**src/rtl/onehot_index_encoder.sv**
```systemverilog
// Captures a WIDTH-bit mask and serialises each set bit as a binary index plus
// one-hot code, one per transfer, lowest-first or highest-first.
module onehot_index_encoder #(
    parameter int WIDTH     = 32,
    parameter int IDX_W     = $clog2(WIDTH),
    parameter bit LSB_FIRST = 1'b1
) (
    input  logic             clk,
    input  logic             reset,
    input  logic             in_valid,
    output logic             in_ready,
    input  logic [WIDTH-1:0] in_mask,
    output logic             out_valid,
    input  logic             out_ready,
    output logic [IDX_W-1:0] out_index,
    output logic [WIDTH-1:0] out_onehot,
    output logic             out_last,
    output logic             zero_mask
);

    typedef enum logic {
        IDLE,
        EMIT
    } state_t;

    state_t             state, next_state;
    logic [WIDTH-1:0]   pend, pend_next;
    logic               zero_next;
    logic [IDX_W-1:0]   sel_idx;
    logic [WIDTH-1:0]   sel_onehot;
    logic               sel_last;

    // Scan so that the winning bit is visited last: it overwrites any earlier hit.
    always_comb begin
        int unsigned j;
        sel_idx = '0;
        for (int unsigned i = 0; i < WIDTH; i++) begin
            j = LSB_FIRST ? (WIDTH - 1 - i) : i;
            if (pend[j]) begin
                sel_idx = IDX_W'(j);
            end
        end
        sel_onehot = WIDTH'(1) << sel_idx;
        sel_last   = (pend != '0) && ((pend & (pend - WIDTH'(1))) == '0);
    end

    always_comb begin
        next_state = state;
        pend_next  = pend;
        zero_next  = 1'b0;
        case (state)
            IDLE: begin
                if (in_valid) begin
                    if (in_mask != '0) begin
                        pend_next  = in_mask;
                        next_state = EMIT;
                    end else begin
                        zero_next = 1'b1;
                    end
                end
            end
            EMIT: begin
                if (out_ready) begin
                    pend_next = pend & ~sel_onehot;
                    if (sel_last) begin
                        next_state = IDLE;
                    end
                end
            end
            default: next_state = IDLE;
        endcase
    end

    always_ff @(posedge clk) begin
        if (reset) begin
            state     <= IDLE;
            pend      <= '0;
            zero_mask <= 1'b0;
        end else begin
            state     <= next_state;
            pend      <= pend_next;
            zero_mask <= zero_next;
        end
    end

    assign in_ready   = (state == IDLE) && !reset;
    assign out_valid  = (state == EMIT);
    assign out_index  = out_valid ? sel_idx : '0;
    assign out_onehot = out_valid ? sel_onehot : '0;
    assign out_last   = out_valid && sel_last;

endmodule
```
**config.mk**
```make
export PLATFORM = asap7
export DESIGN_NAME = onehot_index_encoder
export DESIGN_NICKNAME = d
export VERILOG_FILES = /design/src/rtl/onehot_index_encoder.sv
export SDC_FILE = /design/constraint.sdc
export NUM_CORES = 1
export LEC_CHECK = 0
export ABC_CLOCK_PERIOD_IN_PS = 340
export BUFFER_PORTS_ARGS = -buffer_cell BUFx2_ASAP7_75t_R
export CORE_UTILIZATION = 35
export CORNER = TC
export CTS_CLUSTER_SIZE = 16
export DETAILED_ROUTE_END_ITERATION = 8
export PLACE_DENSITY = 0.66
export RECOVER_POWER = 100
export SETUP_SLACK_MARGIN = 10.0
export SYNTH_ARGS = -nofsm -noshare
export SYNTH_HDL_FRONTEND = slang
export SYNTH_SLANG_ARGS = --single-unit
```
**constraint.sdc**
```tcl
# times in ps, capacitances in fF
create_clock -name clk -period 340 [get_ports clk]
set_input_delay 17 -clock clk [delete_from_list [all_inputs] [get_ports clk]]
set_output_delay 17 -clock clk [all_outputs]
set_load 1 [all_outputs]
```
==> results.cfg, run 1 <==
[run_status]
status = finished, violations left
violations = setup timing

[logic_synthesis]
yosys.area_share.simple = 0.3535
synthAdderAreaFrac = 0.005712
synthArstFlopShare = 0
ys_types = 31
ys_seq_elements = 34
synthesis.nets = 449
synth.area.top_cells = DFFHQNx1 22%, AO21x1 8.8%, AND3x1 8.2%, NAND2x1 7.8%, AND2x2 7.2%
synth_comb_area_leader = simple AND/OR/NAND/NOR gates
synth_area_um2 = 45.94
synth.most_common_cell = AO21x1
synth-compound-area-share = 0.3443
synth_cells = 413
syn_area_per_cell_um2 = 0.1112
yosysWarningCount = 1
synthFlopType = DFFHQNx1
synth_top_area_frac = 0.2158
synth_top_area_cell = DFFHQNx1
synth_xor_area_frac = 0
synth_common_cells = 46 x AO21x1, 43 x AND3x1, 41 x NAND2x1, 38 x AND2x2, 34 x DFFHQNx1
yosysSeqAreaShare = 0.2158

[final_layout]
fillCellCount = 677
area_growth_syn_to_layout_pct = 37.03
num_antenna_cells = 0
fin_nets = 596
final_area_um2 = 62.96
multiInputGateArea_um2 = 34.03
ff_latch_area_um2 = 9.929
drive_gt1_frac = 0.5205

[worst_setup_path]
critPathMaxFanout = 7
crit_type = reg2out
worstPathArrival_ps = 358
critPathCaptureType = primary output
required_ps = 323
cp-start-kind = flip-flop

[clock_network]
cts_tree = done
clk_transition_reported_paths_ps = 23
cts_max_level = 2
cts_buffers = 5
clockBufferDepth = 2
clk_latency_ps = 56
cts.sinks = 34
clockRootBuffer = BUFx4

[sta]
fmax_mhz = 2669
rsz0062_at_grt = true
tns_ps = -945.8
hold_viol_final = 0
skew_ps = 3.495
min_period_ps = 374.7
final-setup-viol-count = 35
relSlewSlack = 0.6245
worstMarginPinSlew_ps = 120.2
setup_ws_ps = -34.73
drv_slew = 0
finalCritPeriodShare = 1.102

[die]
start_util = 0.3556
io_pins = 77
dieArea_um2 = 181.1
die_w_um = 13.46
dieHeight_um = 13.46
core_area_um2 = 129.2
std_cell_rows = 42

[placement]
placed_area_um2 = 54.62
place.gp.congestion = 0.5853
pre_cts_ws_ps = 15.04
hpwl_um = 940.3
port-buffer-count = 76

[min_path]
hold_class = in2reg

[drt]
dr.pass1.iters = 4
drcViolationCount = 0
m4_length_um = 128
antenna_left = 0
vias = 4533
drt-initial-drc-count = 146
wl_per_cell_um = 1.997
drt-vias-per-instance = 7.028
dr_wl_m3_um = 653
routed_wl_um = 1288
drt-m2-wl_um = 470

[global_routing]
grtUsageTotal = 0.08761
grt_max_degree = 43
grt_pass1_vias = 4340
grt_overflow_total = 0
grt_pass1_wl_um = 2060

[pwr]
p_leak_nw = 62.20
power.density_mw_per_mm2 = 7813
ir_worst_vdd_mv = 2.022

[flow_run]
drv_cap = 0
[repair_timing]
item | CTS | global route
setup buffers | 27 | 6
resized for setup | 66 | 8
endpoints found under the setup margin | 35 | 37
pin swaps | 47 | 21
hold buffers | 24 | 1
hold endpoints to repair | 20 | 1
gates cloned | 2 | 0
[registers in the layout (all words and copies together), names as in the netlist]
name	count
out_valid	1
pend	32
zero_mask	1
[logic make-up after synthesis]
family | after synthesis
DFF | 34
AOI/OAI and AO/OA | 141
adders and majority gates | 2
buffers and inverters | 59
and+or+nand+nor | 177
[metal layers]
layer	global-route usage	share of wire	vias up
M7	0	0	-
M6	0	0	0
M5	0.02204	0.027	0
M4	0.02108	0.099	31
M3	0.1884	0.51	288
M2	0.1907	0.36	2427
M1	-	-	1787
[path summary, 6_finish.rpt]
| kind | slack (ps) | cells after the start | endpoint | from |
|---|---|---|---|---|
| setup / recovery | -35 | 9 | out_last | pend[3]$_SDFFE_PP0P_ |
| hold / removal | 1 | 4 | pend[24]$_SDFFE_PP0P_ | in_mask[24] |
| setup reg to reg | 23 | 9 | out_valid$_SDFF_PP0_ | pend[7]$_SDFFE_PP0P_ |
| hold reg to reg | 72 | 1 | pend[31]$_SDFFE_PP0P_ | pend[31]$_SDFFE_PP0P_ |
[worst max-delay path, cell delays in order, from the launching register on]
cell	delay [ps]
DFFHQNx1	57
AND4x2	49
BUFx6f	26
BUFx6f	18
OA211x2	26
AO21x1	18
AND4x1	36
AND3x1	30
AND2x2	22
BUFx3	17
[stage by stage]
step                  util  power [mW]  hold slack, ps  cells
finish              0.4872      0.4919           1.052    645
floorplan                -      0.3112           23.95    413
detailed placement  0.4227      0.3529           43.02    577
global route        0.4872      0.5064          0.6824    645
global placement    0.4227      0.3514           42.93    577
CTS                 0.4823      0.4839          0.6489    638
[cell usage in the layout (no fill, tap or decap), types with 3 or more instances in the layout]
master	count
BUFx4	5
DFFHQNx1	33
NOR2x1	7
AND2x2	27
AND4x2	4
AND4x1	12
BUFx3	93
OR3x1	5
OR4x1	7
AO21x1	45
AO32x1	6
OA21x2	21
AND5x1	3
INVx1	24
AOI211x1	10
NAND2x1	39
OR2x2	10
AND2x4	12
OAI21x1	10
BUFx6f	9
AOI21x1	20
OA211x2	20
AND3x1	41
BUFx2	70
[cell type report]
class / count / area share
multi-input combinational: 322 / 0.5405
timing repair buffer: 171 / 0.2300
sequential: 34 / 0.1577
tap: 84 / 0.03891
inverter: 26 / 0.01853
clock buffer: 8 / 0.01436
[power breakdown]
| group | internal (mW) | switching [mW] | total [mW] |
|---|---|---|---|
| registers | 0.128 | 0.00714 | 0.136 |
| logic | 0.135 | 0.131 | 0.266 |
| clock network | 0.0471 | 0.0431 | 0.0902 |
No activity file was read; power rests on OpenSTA's default activity.
==> inputs of run 2 (changes only) <==
- ABC_AREA: default -> 1
==> results.cfg, run 2 <==
[flow_run]
drv_cap = 0

[clock_network]
clk_latency_ps = 56
cts.sinks = 34
clockRootBuffer = BUFx4
clockBufferDepth = 2
cts_max_level = 2
cts_tree = done
cts_buffers = 5
clk_transition_reported_paths_ps = 22

[final_layout]
final_cell_mix = 141 x BUFx3, 62 x AO21x1, 52 x BUFx2, 44 x INVx1, 44 x NOR2x1
area_growth_syn_to_layout_pct = 49.50
num_antenna_cells = 0
drive_gt1_frac = 0.4983
largest_register_ff_count = 32
regMostFlops = pend
layout_commonest_cell = BUFx3
final_core_util = 0.5307
final_area_um2 = 65.35
final-instance-count-excl-fill = 680
fin_nets = 634

[pwr]
p_leak_nw = 65.07
p_int_uw = 337.3
power_uw = 535.5
p_comb_frac = 0.566
switching_share = 0.3700
pwr-share-clk = 0.171
power.density_mw_per_mm2 = 8195
p_switching_uw = 198.2
p_seq_frac = 0.262
ir_worst_vdd_mv = 3.945

[logic_synthesis]
synth_cells = 406
synth_top_area_frac = 0.2268
synth_xor_area_frac = 0
yosysSeqAreaShare = 0.2268
ys_types = 26
yosysWarningCount = 1
synth_comb_area_leader = simple AND/OR/NAND/NOR gates
synth_common_cells = 62 x AO21x1, 47 x INVx1, 46 x NOR2x1, 34 x DFFHQNx1, 27 x AND3x1
synthArstFlopShare = 0
ys_seq_elements = 34
synth_area_um2 = 43.71
synth_top_area_cell = DFFHQNx1
synthAdderAreaFrac = 0.003002
synthesis.nets = 442
synth-compound-area-share = 0.3259
syn_area_per_cell_um2 = 0.1077
synth.most_common_cell = AO21x1
yosys.area_share.simple = 0.3609
synth.area.top_cells = DFFHQNx1 23%, AO21x1 12%, NOR2x1 9.2%, AOI21x1 5.9%, OA21x2 5.8%
synthFlopType = DFFHQNx1

[die]
std_cell_rows = 41
dieHeight_um = 13.18
start_util = 0.3550
io_pins = 77
die_w_um = 13.18
core_area_um2 = 123.1
dieArea_um2 = 173.6

[min_path]
hold_class = in2reg
hold_depth = 4

[sta]
rsz0062_at_grt = true
relSlewSlack = 0.4633
drv_slew = 0
fmax_mhz = 2087
tns_ps = -4521
final-setup-viol-count = 58
holdWs_ps = 0.2349
hold_viol_final = 0
finalCritPeriodShare = 1.409
worstMarginPinSlew_ps = 171.7
setup_ws_ps = -139.2
min_period_ps = 479.2
skew_ps = 3.436

[drt]
wl_per_cell_um = 1.846
antenna_left = 0
drcViolationCount = 0
routed_wl_um = 1255
drt-vias-per-instance = 6.460
dr.pass1.iters = 3
vias = 4393
drt-initial-drc-count = 38

[worst_setup_path]
critPathMaxFanout = 4
cp-start-kind = flip-flop
critPathCaptureType = primary output
reg2reg_depth = 16
crit_type = reg2out
required_ps = 323
worstPathArrival_ps = 462

[placement]
hpwl_um = 988
pre_cts_ws_ps = -76.28
post-place-cells = 644
place.gp.congestion = 0.5652
placed_area_um2 = 60.01
port-buffer-count = 76

[global_routing]
grt_max_degree = 41
grtUsageTotal = 0.08757
grt_overflow_total = 0
grt_pass1_vias = 4277
grt_pass1_wl_um = 2002

[run_status]
violations = setup timing
status = finished, violations left
[run 2: path summary, 6_finish.rpt]
check / startpoint / end / slack (ps)
setup reg to reg: pend[5]$_SDFFE_PP0P_ / out_valid$_SDFF_PP0_ / -99
hold reg to reg: pend[4]$_SDFFE_PP0P_ / pend[4]$_SDFFE_PP0P_ / 71
setup / recovery: pend[5]$_SDFFE_PP0P_ / out_last / -139
hold / removal: in_mask[14] / pend[14]$_SDFFE_PP0P_ / 0.2
[run 2: cells by family after synthesis]
logic type,count (synthesis)
and+or+nand+nor,162
AOI/OAI and AO/OA,140
DFF,34
adders and majority gates,1
buffers and inverters,69
[run 2: layout make-up]
type,instances,area (µm²)
clock buffer,7,0.9185
inverter,48,2.187
timing repair buffer,206,17.96
multi-input combinational,303,31.97
fill,606,57.80
tap,82,2.391
sequential,34,9.914
[run 2: repair_timing]
action                                  in CTS  in global routing
hold buffers                                11                  1
endpoints found under the hold margin        8                  1
gates cloned                                 0                  0
gates resized for setup                     57                 14
setup buffers                               14                  8
pin swaps                                   35                 23
endpoints found under the setup margin      46                 48
[run 2: power by group through the flow]
stage | Clock (mW) | Sequential, mW | Combinational (mW)
detailed placement | 0 | 0.145 | 0.275
CTS | 0.0922 | 0.140 | 0.297
global placement | 0 | 0.145 | 0.273
finish | 0.0918 | 0.140 | 0.303
global route | 0.0966 | 0.141 | 0.316
floorplan | 0 | 0.151 | 0.180
[run 2: routing by layer]
metal / share of wire / routed length, µm / global-route usage
M6: 0 / 0 / 0
M2: 0.37 / 463 / 0.1977
M4: 0.11 / 140 / 0.03021
M3: 0.49 / 615 / 0.1772
M7: 0 / 0 / 0
M5: 0.029 / 36 / 0.02049
[run 2: critical path: stages, from the launching register on]
cell	delay (ps)
DFFHQNx1	55
AND2x2	25
AND3x1	28
AND3x1	30
AND3x1	33
AND3x1	31
INVx2	10
OR3x1	37
NOR2x1	14
AND3x2	31
AOI21x1	10
OR3x1	27
OR4x1	41
NOR2x2	14
BUFx3	19
==> inputs of run 3 (changes only) <==
--- a/config.mk
+++ b/config.mk
@@ -8,3 +8,3 @@
 export ABC_AREA = 1
-export ABC_CLOCK_PERIOD_IN_PS = 340
+export ABC_CLOCK_PERIOD_IN_PS = 600
 export BUFFER_PORTS_ARGS = -buffer_cell BUFx2_ASAP7_75t_R
@@ -14,3 +14,3 @@
 export DETAILED_ROUTE_END_ITERATION = 8
-export PLACE_DENSITY = 0.66
+export PLACE_DENSITY = 0.64
 export RECOVER_POWER = 100
==> constraint.sdc (replaced) <==
# times in ps, capacitances in fF
create_clock -name clk -period 600 [get_ports clk]
set_input_delay 150 -clock clk [delete_from_list [all_inputs] [get_ports clk]]
set_output_delay 150 -clock clk [all_outputs]
set_load 1 [all_outputs]
==> results.cfg, run 3 (synthesis gave the netlist of run 2 again) <==
[drt]
dr.pass1.iters = 3
antenna_left = 0
drcViolationCount = 0
drt-vias-per-instance = 7.055
drt-initial-drc-count = 62
vias = 4120
wl_per_cell_um = 2.051
routed_wl_um = 1198

[pwr]
power_uw = 266.6
p_leak_nw = 49.41
power.density_mw_per_mm2 = 4796
ir_worst_vdd_mv = 2.748

[sta]
min_period_ps = 618.0
skew_ps = 3.623
finalCritPeriodShare = 1.030
drv_slew = 0
relSlewSlack = 0.4610
worstMarginPinSlew_ps = 172.5
setup_ws_ps = -18.03
hold_viol_final = 0
rsz0062_at_grt = true
fmax_mhz = 1618
final-setup-viol-count = 25
tns_ps = -249.4

[worst_setup_path]
crit_buf_inv = 2
cp_top_family = compound AO/OA/AOI/OAI gates
reg2reg_slack_ps = 155
slowest_delay_ps = 61
cp.depth = 20
crit_type = reg2out
reg2reg_depth = 16
required_ps = 450
path_cells = INVx2 -> OAI21x1 -> AOI21x1 -> OAI21x1 -> AOI21x1 -> OAI21x1 -> AOI21x1 -> OAI21x1 -> AOI21x1 -> OAI21x1 -> AOI21x1 -> OAI21x1 -> AOI21x1 -> OAI21x1 -> AOI21x1 -> OAI21x1 -> AOI21x1 -> NAND3x1 -> NOR2x1 -> BUFx3
critPathMaxFanout = 4
critPathCaptureType = primary output
cp-start-kind = flip-flop
cp_slowest_cell = DFFHQNx1
worstPathArrival_ps = 468

[global_routing]
grt_pass1_wl_um = 1874
grt_overflow_total = 0
grt_pass1_vias = 3804
grt_max_degree = 41
grtUsageTotal = 0.08303

[min_path]
hold_class = reg2reg
hold_depth = 2

[final_layout]
layout_commonest_cell = BUFx3
num_antenna_cells = 0
final_cell_mix = 65 x BUFx3, 62 x AO21x1, 46 x NOR2x1, 44 x BUFx2, 43 x INVx1
final_area_um2 = 55.59
fin_nets = 537
area_growth_syn_to_layout_pct = 27.18
largest_register_ff_count = 32
final_core_util = 0.4515
regMostFlops = pend
drive_gt1_frac = 0.3944

[die]
std_cell_rows = 41
core_area_um2 = 123.1
start_util = 0.3550
io_pins = 77
dieHeight_um = 13.18
dieArea_um2 = 173.6
die_w_um = 13.18

[placement]
hpwl_um = 905
place.gp.congestion = 0.5791
placed_area_um2 = 51.22
port-buffer-count = 76

[clock_network]
clk_latency_ps = 56
ctsHoldBuffers = 0
cts.sinks = 34
cts_max_level = 2
clk_transition_reported_paths_ps = 22
cts_buffers = 5
clockRootBuffer = BUFx4
cts_tree = done
clockBufferDepth = 2

[run_status]
status = finished, violations left
violations = setup timing

[flow_run]
drv_cap = 0
[run 3: cell types whose count changed in the layout (fill, tap and decap cells not counted), sizes merged]
cell,before,now
BUF,213,117
[run 3: worst paths after layout]
check                    endpoint                   from
max reg2reg  out_valid$_SDFF_PP0_   pend[2]$_SDFFE_PP0P_
max                out_onehot[24]  pend[30]$_SDFFE_PP0P_
min reg2reg  pend[5]$_SDFFE_PP0P_   pend[5]$_SDFFE_PP0P_
min          pend[5]$_SDFFE_PP0P_   pend[5]$_SDFFE_PP0P_
[run 3: timing repair]
action	in CTS	in global routing
setup buffers	19	2
setup endpoints to repair	33	33
pin swaps	9	10
gates resized for setup	45	8
[run 3: power breakdown]
group,switching [mW],internal (mW)
clock network,0.0234,0.0267
registers,0.00731,0.0751
logic,0.0745,0.0596
total,0.105,0.161
[run 3: area by class of cell]
type / instances / area (µm²)
multi-input cells: 303 / 31.22
well taps: 82 / 2.391
inverters: 48 / 2.202
repair buffers: 109 / 8.967
fillers: 649 / 67.55
clock buffers: 8 / 0.9040
flip-flops and latches: 34 / 9.914
[run 3: metal layers]
layer / track usage / routed length (µm) / up-vias / share of wire
M7: 0 / 0 / - / 0
M6: 0 / 0 / 0 / 0
M5: 0.01978 / 36 / 0 / 0.030
M4: 0.02407 / 114 / 53 / 0.095
M3: 0.1631 / 572 / 254 / 0.48
M2: 0.1970 / 474 / 2228 / 0.40
M1: - / - / 1585 / -
[run 3: stage by stage]
stage          hold slack (ps)  setup WS, ps  std cells
2_1_floorplan            59.02         58.40        406
3_3_place_gp             68.92         29.44        555
3_5_place_dp             68.98         26.03        555
4_1_cts                  69.56        -16.66        582
5_1_grt                  71.05        -38.10        584
6_report                 68.52        -18.03        584
[run 3: worst min-delay path, cell delays in order, from the launching register on]
cell	delay, ps
DFFHQNx1	52
BUFx3	22
AOI21x1	10
